$ cat config.mk
export PLATFORM = ihp-sg13g2
export DESIGN_NAME = uart_cmd_mem_ctrl
export DESIGN_NICKNAME = d
export VERILOG_FILES = /design/src/rtl/uart_cmd_mem_ctrl.sv
export SDC_FILE = /design/constraint.sdc
export NUM_CORES = 1
export LEC_CHECK = 0
export ABC_AREA = 0
export ABC_CLOCK_PERIOD_IN_PS = 3620
export BUFFER_PORTS_ARGS = -buffer_cell sg13g2_buf_1
export CORE_UTILIZATION = 40
export CTS_CLUSTER_DIAMETER = 80
export CTS_CLUSTER_SIZE = 4
export DETAILED_ROUTE_END_ITERATION = 7
export PLACE_DENSITY = 0.55
export SETUP_SLACK_MARGIN = 0.15
export SYNTH_ARGS = -nofsm -noshare
export SYNTH_HDL_FRONTEND = slang
export SYNTH_SLANG_ARGS = --single-unit
$ cat constraint.sdc
create_clock -name clk -period 3.62 [get_ports clk]
set_clock_uncertainty 0.2 [all_clocks]
set_input_delay 0.543 -clock clk [delete_from_list [all_inputs] [get_ports clk]]
set_output_delay 0.543 -clock clk [all_outputs]
set_load 0.05 [all_outputs]
$ cat src/rtl/uart_cmd_mem_ctrl.sv
// ASCII command parser: 'p' frame write, 'r' frame read (hex reply over UART TX), 'P' register write.
// Define CMD_TIMEOUT_EN to abort partial commands after TIMEOUT_CYCLES without an accepted byte.
module uart_cmd_mem_ctrl #(
    parameter int ADDR_WIDTH      = 17,
    parameter int DATA_WIDTH      = 12,
    parameter int DEPTH           = 76800,
    parameter int ADDR_DIGITS     = 5,
    parameter int DATA_DIGITS     = 3,
    parameter int REG_ADDR_WIDTH  = 7,
    parameter int REG_DATA_WIDTH  = 25,
    parameter int REG_ADDR_DIGITS = 2,
    parameter int REG_DATA_DIGITS = 7,
    parameter int TIMEOUT_CYCLES  = 1000000
) (
    input  logic                      clk,
    input  logic                      rst,
    input  logic                      i_enable,
    input  logic                      i_rx_dv,
    input  logic [7:0]                i_rx_byte,
    input  logic                      i_tx_done,
    output logic                      o_tx_dv,
    output logic [7:0]                o_tx_byte,
    output logic [ADDR_WIDTH-1:0]     o_addr_wr,
    output logic [DATA_WIDTH-1:0]     o_data_wr,
    output logic                      o_we,
    output logic [ADDR_WIDTH-1:0]     o_addr_rd,
    output logic                      o_re,
    input  logic [DATA_WIDTH-1:0]     i_data_rd,
    output logic [REG_ADDR_WIDTH-1:0] o_addr_wr_reg,
    output logic [REG_DATA_WIDTH-1:0] o_data_reg,
    output logic                      o_we_reg,
    output logic [3:0]                o_state,
    output logic                      o_err
);

    localparam logic [3:0] S_IDLE   = 4'd0;
    localparam logic [3:0] S_W_ADDR = 4'd1;
    localparam logic [3:0] S_W_DATA = 4'd2;
    localparam logic [3:0] S_W_MEM  = 4'd3;
    localparam logic [3:0] S_R_ADDR = 4'd4;
    localparam logic [3:0] S_R_MEM  = 4'd5;
    localparam logic [3:0] S_R_WAIT = 4'd6;
    localparam logic [3:0] S_TX_HEX = 4'd7;
    localparam logic [3:0] S_TX_EOL = 4'd8;
    localparam logic [3:0] S_G_ADDR = 4'd9;
    localparam logic [3:0] S_G_DATA = 4'd10;
    localparam logic [3:0] S_G_MEM  = 4'd11;
    localparam logic [3:0] S_ERR    = 4'd12;

    localparam int CNT_W = 4;
    localparam int HEX_W = 4 * DATA_DIGITS;
    localparam logic [CNT_W-1:0] CNT_ONE    = CNT_W'(1);
    localparam logic [CNT_W-1:0] LAST_ADDR  = CNT_W'(ADDR_DIGITS - 1);
    localparam logic [CNT_W-1:0] LAST_DATA  = CNT_W'(DATA_DIGITS - 1);
    localparam logic [CNT_W-1:0] LAST_GADDR = CNT_W'(REG_ADDR_DIGITS - 1);
    localparam logic [CNT_W-1:0] LAST_GDATA = CNT_W'(REG_DATA_DIGITS - 1);

    function automatic logic is_dec(input logic [7:0] b);
        return (b >= 8'h30) && (b <= 8'h39);
    endfunction

    function automatic logic is_hex(input logic [7:0] b);
        return is_dec(b) || ((b >= 8'h61) && (b <= 8'h66)) || ((b >= 8'h41) && (b <= 8'h46));
    endfunction

    // Letters 'a'/'A' have low nibble 1, so +9 maps them onto 10..15.
    function automatic logic [3:0] hex_val(input logic [7:0] b);
        return is_dec(b) ? b[3:0] : b[3:0] + 4'd9;
    endfunction

    function automatic logic [7:0] hex_chr(input logic [3:0] n);
        return (n < 4'd10) ? {4'h3, n} : 8'h57 + {4'h0, n};
    endfunction

    logic [3:0]                state_q, state_d;
    logic [CNT_W-1:0]          cnt_q, cnt_d;
    logic [ADDR_WIDTH-1:0]     addr_acc_q, addr_acc_d;
    logic [DATA_WIDTH-1:0]     data_acc_q, data_acc_d;
    logic [REG_ADDR_WIDTH-1:0] gaddr_acc_q, gaddr_acc_d;
    logic [REG_DATA_WIDTH-1:0] gdata_acc_q, gdata_acc_d;
    logic [HEX_W-1:0]          tx_sh_q, tx_sh_d;
    logic                      tx_busy_q, tx_busy_d;
    logic                      tx_dv_q, tx_dv_d;
    logic [7:0]                tx_byte_q, tx_byte_d;
    logic [ADDR_WIDTH-1:0]     addr_wr_q, addr_wr_d;
    logic [DATA_WIDTH-1:0]     data_wr_q, data_wr_d;
    logic                      we_q, we_d;
    logic [ADDR_WIDTH-1:0]     addr_rd_q, addr_rd_d;
    logic                      re_q, re_d;
    logic [REG_ADDR_WIDTH-1:0] addr_wr_reg_q, addr_wr_reg_d;
    logic [REG_DATA_WIDTH-1:0] data_reg_q, data_reg_d;
    logic                      we_reg_q, we_reg_d;
    logic                      err_q, err_d;

    logic       rx_ok;
    logic [3:0] nib;
    logic       dec_ok, hex_ok;
    logic [31:0] addr_ext;
    logic       addr_ok;

    assign rx_ok    = i_rx_dv & i_enable;
    assign nib      = hex_val(i_rx_byte);
    assign dec_ok   = is_dec(i_rx_byte);
    assign hex_ok   = is_hex(i_rx_byte);
    assign addr_ext = 32'(addr_acc_q);
    assign addr_ok  = addr_ext < DEPTH;

`ifdef CMD_TIMEOUT_EN
    logic [31:0] to_cnt_q, to_cnt_d;
    logic        in_field;
    assign in_field = (state_q == S_W_ADDR) || (state_q == S_W_DATA) || (state_q == S_R_ADDR) ||
                      (state_q == S_G_ADDR) || (state_q == S_G_DATA);
`else
    localparam int TIMEOUT_UNUSED = TIMEOUT_CYCLES;
`endif

    always_comb begin
        state_d       = state_q;
        cnt_d         = cnt_q;
        addr_acc_d    = addr_acc_q;
        data_acc_d    = data_acc_q;
        gaddr_acc_d   = gaddr_acc_q;
        gdata_acc_d   = gdata_acc_q;
        tx_sh_d       = tx_sh_q;
        tx_busy_d     = tx_busy_q;
        tx_byte_d     = tx_byte_q;
        addr_wr_d     = addr_wr_q;
        data_wr_d     = data_wr_q;
        addr_rd_d     = addr_rd_q;
        addr_wr_reg_d = addr_wr_reg_q;
        data_reg_d    = data_reg_q;
        tx_dv_d       = 1'b0;
        we_d          = 1'b0;
        re_d          = 1'b0;
        we_reg_d      = 1'b0;
        err_d         = 1'b0;
`ifdef CMD_TIMEOUT_EN
        to_cnt_d      = to_cnt_q;
`endif
        if (i_enable) begin
            case (state_q)
                S_IDLE: if (rx_ok) begin
                    cnt_d       = '0;
                    addr_acc_d  = '0;
                    data_acc_d  = '0;
                    gaddr_acc_d = '0;
                    gdata_acc_d = '0;
                    case (i_rx_byte)
                        8'h70:   state_d = S_W_ADDR;
                        8'h72:   state_d = S_R_ADDR;
                        8'h50:   state_d = S_G_ADDR;
                        default: state_d = S_IDLE;
                    endcase
                end
                S_W_ADDR, S_R_ADDR: if (rx_ok) begin
                    if (dec_ok) begin
                        addr_acc_d = addr_acc_q * ADDR_WIDTH'(10) + ADDR_WIDTH'(nib);
                        if (cnt_q == LAST_ADDR) begin
                            cnt_d   = '0;
                            state_d = (state_q == S_W_ADDR) ? S_W_DATA : S_R_MEM;
                        end else begin
                            cnt_d = cnt_q + CNT_ONE;
                        end
                    end else begin
                        state_d = S_ERR;
                    end
                end
                S_W_DATA: if (rx_ok) begin
                    if (hex_ok) begin
                        data_acc_d = DATA_WIDTH'({data_acc_q, nib});
                        if (cnt_q == LAST_DATA) begin
                            cnt_d   = '0;
                            state_d = S_W_MEM;
                        end else begin
                            cnt_d = cnt_q + CNT_ONE;
                        end
                    end else begin
                        state_d = S_ERR;
                    end
                end
                S_W_MEM: begin
                    if (addr_ok) begin
                        we_d      = 1'b1;
                        addr_wr_d = addr_acc_q;
                        data_wr_d = data_acc_q;
                        state_d   = S_IDLE;
                    end else begin
                        state_d = S_ERR;
                    end
                end
                S_R_MEM: begin
                    if (addr_ok) begin
                        re_d      = 1'b1;
                        addr_rd_d = addr_acc_q;
                        cnt_d     = '0;
                        state_d   = S_R_WAIT;
                    end else begin
                        state_d = S_ERR;
                    end
                end
                // o_re is registered, so read data lands two cycles after R_MEM.
                S_R_WAIT: begin
                    if (cnt_q == '0) begin
                        cnt_d = CNT_ONE;
                    end else begin
                        tx_sh_d   = HEX_W'(i_data_rd);
                        tx_busy_d = 1'b0;
                        cnt_d     = '0;
                        state_d   = S_TX_HEX;
                    end
                end
                S_TX_HEX: begin
                    if (!tx_busy_q) begin
                        tx_dv_d   = 1'b1;
                        tx_byte_d = hex_chr(tx_sh_q[HEX_W-1 -: 4]);
                        tx_sh_d   = tx_sh_q << 4;
                        tx_busy_d = 1'b1;
                    end else if (i_tx_done) begin
                        tx_busy_d = 1'b0;
                        if (cnt_q == LAST_DATA) begin
                            cnt_d   = '0;
                            state_d = S_TX_EOL;
                        end else begin
                            cnt_d = cnt_q + CNT_ONE;
                        end
                    end
                end
                S_TX_EOL: begin
                    if (!tx_busy_q) begin
                        tx_dv_d   = 1'b1;
                        tx_byte_d = 8'h0A;
                        tx_busy_d = 1'b1;
                    end else if (i_tx_done) begin
                        tx_busy_d = 1'b0;
                        state_d   = S_IDLE;
                    end
                end
                S_G_ADDR: if (rx_ok) begin
                    if (hex_ok) begin
                        gaddr_acc_d = REG_ADDR_WIDTH'({gaddr_acc_q, nib});
                        if (cnt_q == LAST_GADDR) begin
                            cnt_d   = '0;
                            state_d = S_G_DATA;
                        end else begin
                            cnt_d = cnt_q + CNT_ONE;
                        end
                    end else begin
                        state_d = S_ERR;
                    end
                end
                S_G_DATA: if (rx_ok) begin
                    if (hex_ok) begin
                        gdata_acc_d = REG_DATA_WIDTH'({gdata_acc_q, nib});
                        if (cnt_q == LAST_GDATA) begin
                            cnt_d   = '0;
                            state_d = S_G_MEM;
                        end else begin
                            cnt_d = cnt_q + CNT_ONE;
                        end
                    end else begin
                        state_d = S_ERR;
                    end
                end
                S_G_MEM: begin
                    we_reg_d      = 1'b1;
                    addr_wr_reg_d = gaddr_acc_q;
                    data_reg_d    = gdata_acc_q;
                    state_d       = S_IDLE;
                end
                S_ERR: begin
                    err_d   = 1'b1;
                    state_d = S_IDLE;
                end
                default: state_d = S_IDLE;
            endcase
`ifdef CMD_TIMEOUT_EN
            to_cnt_d = '0;
            if (in_field && !rx_ok) begin
                to_cnt_d = to_cnt_q + 32'd1;
                if (to_cnt_d == 32'(TIMEOUT_CYCLES)) begin
                    to_cnt_d = '0;
                    state_d  = S_ERR;
                end
            end
`endif
        end
    end

    always_ff @(posedge clk) begin
        if (rst) begin
            state_q       <= S_IDLE;
            cnt_q         <= '0;
            addr_acc_q    <= '0;
            data_acc_q    <= '0;
            gaddr_acc_q   <= '0;
            gdata_acc_q   <= '0;
            tx_sh_q       <= '0;
            tx_busy_q     <= 1'b0;
            tx_dv_q       <= 1'b0;
            tx_byte_q     <= '0;
            addr_wr_q     <= '0;
            data_wr_q     <= '0;
            we_q          <= 1'b0;
            addr_rd_q     <= '0;
            re_q          <= 1'b0;
            addr_wr_reg_q <= '0;
            data_reg_q    <= '0;
            we_reg_q      <= 1'b0;
            err_q         <= 1'b0;
`ifdef CMD_TIMEOUT_EN
            to_cnt_q      <= '0;
`endif
        end else begin
            state_q       <= state_d;
            cnt_q         <= cnt_d;
            addr_acc_q    <= addr_acc_d;
            data_acc_q    <= data_acc_d;
            gaddr_acc_q   <= gaddr_acc_d;
            gdata_acc_q   <= gdata_acc_d;
            tx_sh_q       <= tx_sh_d;
            tx_busy_q     <= tx_busy_d;
            tx_dv_q       <= tx_dv_d;
            tx_byte_q     <= tx_byte_d;
            addr_wr_q     <= addr_wr_d;
            data_wr_q     <= data_wr_d;
            we_q          <= we_d;
            addr_rd_q     <= addr_rd_d;
            re_q          <= re_d;
            addr_wr_reg_q <= addr_wr_reg_d;
            data_reg_q    <= data_reg_d;
            we_reg_q      <= we_reg_d;
            err_q         <= err_d;
`ifdef CMD_TIMEOUT_EN
            to_cnt_q      <= to_cnt_d;
`endif
        end
    end

    assign o_state       = state_q;
    assign o_tx_dv       = tx_dv_q;
    assign o_tx_byte     = tx_byte_q;
    assign o_addr_wr     = addr_wr_q;
    assign o_data_wr     = data_wr_q;
    assign o_we          = we_q;
    assign o_addr_rd     = addr_rd_q;
    assign o_re          = re_q;
    assign o_addr_wr_reg = addr_wr_reg_q;
    assign o_data_reg    = data_reg_q;
    assign o_we_reg      = we_reg_q;
    assign o_err         = err_q;

endmodule

==> flow_metrics.env, run 1 <==
export IMPL_reg2reg_from="addr_acc_q[5]"
export IMPL_powerDensity_nw_per_um2=236
export IMPL_ios=120
export IMPL_die_area_um2=59800
export IMPL_clk_pin_slew_ps=30
export IMPL_drv_fanout=1
export IMPL_critPathCaptureType="register"
export IMPL_nets=1564
export IMPL_numPortBuffers=118
export IMPL_violations="fanout limit"
export IMPL_netlist_area_um2=17600
export IMPL_fin_hold_ws_ps=90.3
export IMPL_setup_tns_ps=0
export IMPL_syn_area_per_cell_um2=14.6
export IMPL_synth_top_area_share_pct=48.0
export IMPL_cts_sinks=172
export IMPL_synth_most_common_cell="nand2_1"
export IMPL_postRouteAntennaNets=0
export IMPL_clk_latency_ps=380
export IMPL_ff2ff_setup_slack_ps=1100
export IMPL_finalWorstSetupSlack_ps=1100
export IMPL_path_max_fanout=8
export IMPL_drt_first_pass_iters=4
export IMPL_grt_pass1_wl_um=58100
export IMPL_fillers=2658
export IMPL_path_delay_family="simple AND/OR/NAND/NOR gates"
export IMPL_fmax_mhz=396
export IMPL_wl_um=36400
export IMPL_path_buf_inv=2
export IMPL_start_util_pct=40.5
export IMPL_cts_tree="done"
export IMPL_gr_total_overflow=0
export IMPL_core_um2=43400
export IMPL_postCtsSetupBuffers=0
export IMPL_gp_congestion=0.501
export IMPL_cts_root_buf="buf_8"
export IMPL_drv_slew=0
export IMPL_ys_flop_type="dfrbpq_1"
export IMPL_fin_crit_ps=2520
export IMPL_n_antenna_cell=0
export IMPL_taps=0
export IMPL_ys_types=40
export IMPL_yosys_warnings=1
export IMPL_hold_depth=2
export IMPL_arrival_ps=2560
export IMPL_crit_chain="buf_1 -> inv_1 -> a221oi_1 -> xnor2_1 -> or4_1 -> nor4_2 -> nand4_1 -> xor2_1 -> o21ai_1"
export IMPL_whs_endpoint="o_data_wr[9]"
export IMPL_r2r_end="addr_acc_q[16]"
export IMPL_viasPerCell=5.63
export IMPL_synth_top_cell_by_area="dfrbpq_1"
export IMPL_synth_seq_cells=172
export IMPL_cts_max_level=5
export IMPL_setup_violations=0
export IMPL_cap_violations=0
export IMPL_hold_viol_final=0
export IMPL_wirelength_metal2_um=18700
export IMPL_cp_slowest_cell="or4_1"
export IMPL_postCtsHoldBufs=0
export IMPL_worstPathRequired_ps=3660
export IMPL_dp_hpwl_um=28300
export IMPL_wl_metal3_um=16900
export IMPL_path_class="reg2reg"
export IMPL_worst_ir_drop_vdd_mv=11.6
export IMPL_rsz0062_at_grt="false"
export IMPL_min_delay_path_class="reg2reg"
export IMPL_cts_buffer_depth=3
export IMPL_startpoint="addr_acc_q[5]"
export IMPL_drive_above_1_share_pct=4.00
export IMPL_start_kind="register"
export IMPL_first_global_vias=9129
export IMPL_worstMarginPinSlew_ps=668
export IMPL_post_place_ws_ps=834
export IMPL_power_leakage_uw=1.47
export IMPL_metal4_length_um=728
export IMPL_max_stage_delay_ps=340
export IMPL_drc=0
export IMPL_wl_per_cell_um=23.5
export IMPL_antenna_found_initial=0
export IMPL_vias=8721
export IMPL_std_cell_rows=55
export IMPL_r2r_cells=9
export IMPL_seq_area_frac_synth_pct=48.0
export IMPL_drt_iter0_drc=439
export IMPL_fin_crit_sh_pct=69.7
export IMPL_grt_start_max_net_pins=17
export IMPL_min_delay_start="data_acc_q[9]"
export IMPL_ctsResizeCount=0
export IMPL_netlist_instances=1204
export IMPL_die_h_um=245
export IMPL_status="complete, but fails checks"
export IMPL_cts_buffers=49
export IMPL_synth_area_leaders="dfrbpq_1 48%, nand2_1 9.8%, a21oi_1 8.4%"
export IMPL_timing_slew_headroom_pct=73.4
export IMPL_synthTopCellsByCount="236 x nand2_1, 172 x dfrbpq_1, 163 x a21oi_1"
export IMPL_area_growth_pct=19.8
export IMPL_gr_usage_all_layers_pct=8.15
export IMPL_die_w_um=245
==> cell usage in the layout, fill, tap and decap left out <==
| cell type | n |
|---|---|
| nand4_1 | 14 |
| or4_1 | 2 |
| or2_1 | 11 |
| nor4_1 | 5 |
| and2_1 | 22 |
| dfrbpq_1 | 172 |
| inv_2 | 2 |
| nor2b_1 | 27 |
| a221oi_1 | 9 |
| nor3_1 | 33 |
| and3_1 | 7 |
| inv_1 | 37 |
| a21o_1 | 7 |
| or3_2 | 1 |
| a21oi_2 | 1 |
| xor2_1 | 13 |
| tielo | 1 |
| buf_1 | 222 |
| nand3_1 | 40 |
| nand2b_1 | 13 |
| a21oi_1 | 163 |
| nor3_2 | 1 |
| mux2_1 | 2 |
| mux2_2 | 1 |
| or2_2 | 2 |
| buf_16 | 16 |
| tiehi | 172 |
| nor4_2 | 1 |
| nand3b_1 | 10 |
| nand2_1 | 236 |
| nor2_2 | 3 |
| nor2_1 | 121 |
| nand2_2 | 1 |
| and4_1 | 4 |
| or3_1 | 1 |
| buf_8 | 33 |
| xnor2_1 | 21 |
| o21ai_1 | 70 |
| a22oi_1 | 52 |
==> worst max-delay path by stage <==
| stage | to | slack, ps | depth (start not counted) |
|---|---|---|---|
| global route | addr_acc_q[16] | 930 | 11 |
| finish | addr_acc_q[16] | 1100 | 9 |
| floorplan | addr_acc_q[16] | 1270 | 11 |
| CTS | addr_acc_q[16] | 1100 | 9 |
| global placement | addr_acc_q[16] | 890 | 11 |
| detailed placement | addr_acc_q[16] | 830 | 11 |
==> per-stage QoR <==
| step | total power, uW | cell area, um2 | util (%) | cells |
|---|---|---|---|---|
| 6_report | 4970 | 21000 | 48.5 | 1549 |
| 4_1_cts | 5000 | 21000 | 48.5 | 1549 |
| 3_5_place_dp | 3030 | 19500 | 44.8 | 1488 |
| 5_1_grt | 5140 | 21000 | 48.5 | 1549 |
| 2_1_floorplan | 2940 | 18800 | - | 1375 |
| 3_3_place_gp | 3030 | 19500 | 44.8 | 1488 |
==> final cells by class <==
class,count,area (um2),area share [%]
timing repair buffer,222,1610,7.66
tie,173,1260,5.97
inverter,27,151,0.716
clock buffer,49,1500,7.15
clock inverter,12,65.3,0.311
multi-input combinational,894,8020,38.1
sequential,172,8430,40.1
==> power by group <==
group / switching [uW] / internal [uW]
clock: 639 / 1320
sequential: 19.1 / 2610
combinational: 276 / 109
==> worst register-to-register path, stage delays in order, from the launching register on <==
cell and delay, ps:
dfrbpq_1 270, buf_1 210, inv_1 130, a221oi_1 330, xnor2_1 250, or4_1 340
nor4_2 250, nand4_1 210, xor2_1 140, o21ai_1 80
==> metal layers <==
metal	global-route usage [%]	up-vias	part of all wire, %
Metal4	0.0950	4	2.0
Metal1	-	4710	-
Metal2	19.4	3879	51
Metal5	0	-	0.038
Metal3	13.6	128	47
==> kinds of logic (layout without fill, tap and decap cells) <==
kind of cell,Yosys count,after routing,share of synthesized area (%)
and+or+nand+nor,555,555,25.9
AOI/OAI and AO/OA,302,302,16.6
DFF,172,172,48.0
buffers and inverters,136,310,6.27
xor gates and xnor gates,34,34,2.81
muxes,3,3,0.320
other,2,173,0.0827
No activity file was read; power rests on OpenSTA's default activity.
==> inputs of run 2 (changes only) <==
ABC_AREA = 1   (was 0)
ABC_CLOCK_PERIOD_IN_PS = 2500   (was 3620)
PLACE_DENSITY = 0.56   (was 0.55)
clock period = 2.5 ns   (was 3.62 ns; I/O delays follow)
==> flow_metrics.env, run 2 <==
export IMPL_status="complete, but fails checks"
export IMPL_violations="fanout limit"
export IMPL_place_inst=1372
export IMPL_critPathCaptureType="register"
export IMPL_min_delay_path_class="in2reg"
export IMPL_path_class="reg2reg"
export IMPL_worstMarginPinSlew_ps=427
export IMPL_ff2ff_setup_slack_ps=300
export IMPL_area_growth_pct=25.1
export IMPL_ys_flop_type="dfrbpq_1"
export IMPL_powerDensity_nw_per_um2=386
export IMPL_die_w_um=234
export IMPL_viasPerCell=5.17
export IMPL_rsz0062_at_grt="true"
export IMPL_drive_above_1_share_pct=6.26
export IMPL_reg2reg_from="addr_acc_q[1]"
export IMPL_drt_iter0_drc=358
export IMPL_gp_congestion=0.510
export IMPL_worst_ir_drop_vdd_mv=8.74
export IMPL_gr_usage_all_layers_pct=7.61
export IMPL_final_instance_count_excl_fill=1453
export IMPL_fin_crit_sh_pct=87.8
export IMPL_cap_violations=0
export IMPL_clk_latency_ps=370
export IMPL_vias=7506
export IMPL_drv_fanout=1
export IMPL_fin_hold_ws_ps=46.7
export IMPL_yosys_warnings=1
export IMPL_hold_viol_final=0
export IMPL_cts_sinks=172
export IMPL_grt_pass1_wl_um=49600
export IMPL_synth_most_common_cell="dfrbpq_1"
export IMPL_setup_tns_ps=0
export IMPL_cp_endpoint="addr_acc_q[16]"
export IMPL_die_h_um=234
export IMPL_netlist_area_um2=15900
export IMPL_wl_per_cell_um=21.4
export IMPL_fin_crit_ps=2200
export IMPL_r2r_cells=19
export IMPL_cts_root_buf="buf_8"
export IMPL_fmax_mhz=455
export IMPL_synth_top_area_share_pct=53.0
export IMPL_nets=1468
export IMPL_startpoint="addr_acc_q[1]"
export IMPL_synth_area_leaders="dfrbpq_1 53%, a21oi_1 8.7%, o21ai_1 6.0%"
export IMPL_drc=0
export IMPL_fin_area_um2=19900
export IMPL_start_kind="register"
export IMPL_path_max_fanout=5
export IMPL_wl_metal3_um=13500
export IMPL_setup_violations=0
export IMPL_wirelength_metal2_um=17300
export IMPL_dp_hpwl_um=24200
export IMPL_n_antenna_cell=0
export IMPL_clk_pin_slew_ps=30
export IMPL_placed_area_um2=18100
export IMPL_die_area_um2=55000
export IMPL_layout_common_cells="223 x buf_1, 172 x tiehi, 168 x dfrbpq_1"
export IMPL_antenna_found_initial=0
export IMPL_netlist_instances=1061
export IMPL_start_util_pct=40.7
export IMPL_worstPathRequired_ps=2540
export IMPL_std_cell_rows=52
export IMPL_syn_area_per_cell_um2=15.0
export IMPL_ios=120
export IMPL_wl_um=31200
export IMPL_synth_top_cell_by_area="dfrbpq_1"
export IMPL_drt_first_pass_iters=4
export IMPL_cts_max_level=5
export IMPL_gr_total_overflow=0
export IMPL_postRouteAntennaNets=0
export IMPL_r2r_end="addr_acc_q[16]"
export IMPL_numPortBuffers=118
export IMPL_synth_seq_cells=172
export IMPL_taps=0
export IMPL_cts_buffer_depth=3
export IMPL_timing_slew_headroom_pct=83.0
export IMPL_first_global_vias=7911
export IMPL_drv_slew=0
export IMPL_ys_types=29
export IMPL_cts_tree="done"
export IMPL_arrival_ps=2230
export IMPL_seq_area_frac_synth_pct=53.0
export IMPL_cts_buffers=49
export IMPL_synthTopCellsByCount="172 x dfrbpq_1, 152 x a21oi_1, 138 x inv_1"
export IMPL_metal4_length_um=428
export IMPL_core_um2=39100
export IMPL_grt_start_max_net_pins=17
export IMPL_fillers=2371
export IMPL_power_leakage_uw=1.27
export IMPL_layout_commonest_cell="buf_1"
run 2: changes by cell type after synthesis, sizes merged, moves of 7 or more:
| cell | change |
|---|---|
| a21o | -7 |
| a21oi | -10 |
| a221oi | -9 |
| a22oi | -13 |
| and2 | -21 |
| buf | -33 |
| inv | +114 |
| nand2 | -112 |
| nor2 | -23 |
| nor2b | -9 |
| nor3 | -11 |
| o21ai | +36 |
| or2 | -13 |
run 2: where the power goes:
part	internal, uW	switching [uW]
registers	3880	48.0
logic	262	672
clock network	1910	904
total	6050	1620
run 2: worst max-delay path, stage by stage, from the launching register on:
cell      delay [ps]
dfrbpq_2         200
buf_1             90
nand2_1           50
o21ai_1           80
nand2_1          100
nand2_2           50
nand2_2           50
nand2_2           40
nand3_1          130
buf_1            110
nand2_1           50
nand3_1           70
nand2_1           70
xor2_1           150
nand3_1          150
nor3_2           180
nand2_2           90
nand2_2           40
nand3_1           80
a21oi_2           80
run 2: worst min path at each step:
stage                     cells past startpoint      startpoint  slack, ps        endpoint
after floorplan                               2  gaddr_acc_q[3]         80  gaddr_acc_q[3]
after global placement                        2    o_data_wr[0]         70    o_data_wr[0]
after detailed placement                      2    o_addr_rd[5]         80    o_addr_rd[5]
after CTS                                     3    i_data_rd[2]         10      tx_sh_q[2]
after global routing                          4    i_data_rd[4]         10      tx_sh_q[4]
final                                         4   i_data_rd[10]         50     tx_sh_q[10]
run 2: final cells by class:
class                      instances  area, um2  area share [%]
sequential                       172       8430            42.4
multi-input combinational        669       6070            30.5
timing repair buffer             237       1800            9.03
clock buffer                      49       1500            7.55
tie                              173       1260            6.31
inverter                         141        787            3.96
clock inverter                    12       65.3           0.328
run 2: stage by stage:
stage	power, uW	utilization [%]	setup WS (ps)
final	7680	51.0	304
after detailed placement	4870	46.4	-40.8
after global placement	4870	46.4	9.97
after CTS	7720	50.6	206
after global routing	7960	51.0	87.7
after floorplan	4630	-	118
run 2: logic make-up (layout without fill, tap and decap cells):
family | Yosys count | count (layout) | share of synthesized area [%]
other | 2 | 173 | 0.0912
XOR/XNOR | 35 | 35 | 3.19
buffers and inverters | 218 | 439 | 9.00
AND/OR/NAND/NOR | 335 | 335 | 17.2
flip-flops | 172 | 172 | 53.0
AO/OA/AOI/OAI | 299 | 299 | 17.6
run 2: layer usage:
| metal | track usage (%) | vias to the layer above | share of wire, % |
|---|---|---|---|
| Metal1 | - | 4211 | - |
| Metal2 | 19.0 | 3240 | 55 |
| Metal3 | 12.1 | 55 | 43 |
| Metal4 | 0.0555 | 0 | 1.4 |
| Metal5 | 0 | - | 0 |
run 2: what timing repair did:
item | CTS | global route
pin swaps | 1 | 8
hold buffers | 3 | 2
hold endpoints to repair | 3 | 2
gates resized for setup | 0 | 13
endpoints found under the setup margin | 1 | 8
setup buffers | 2 | 13
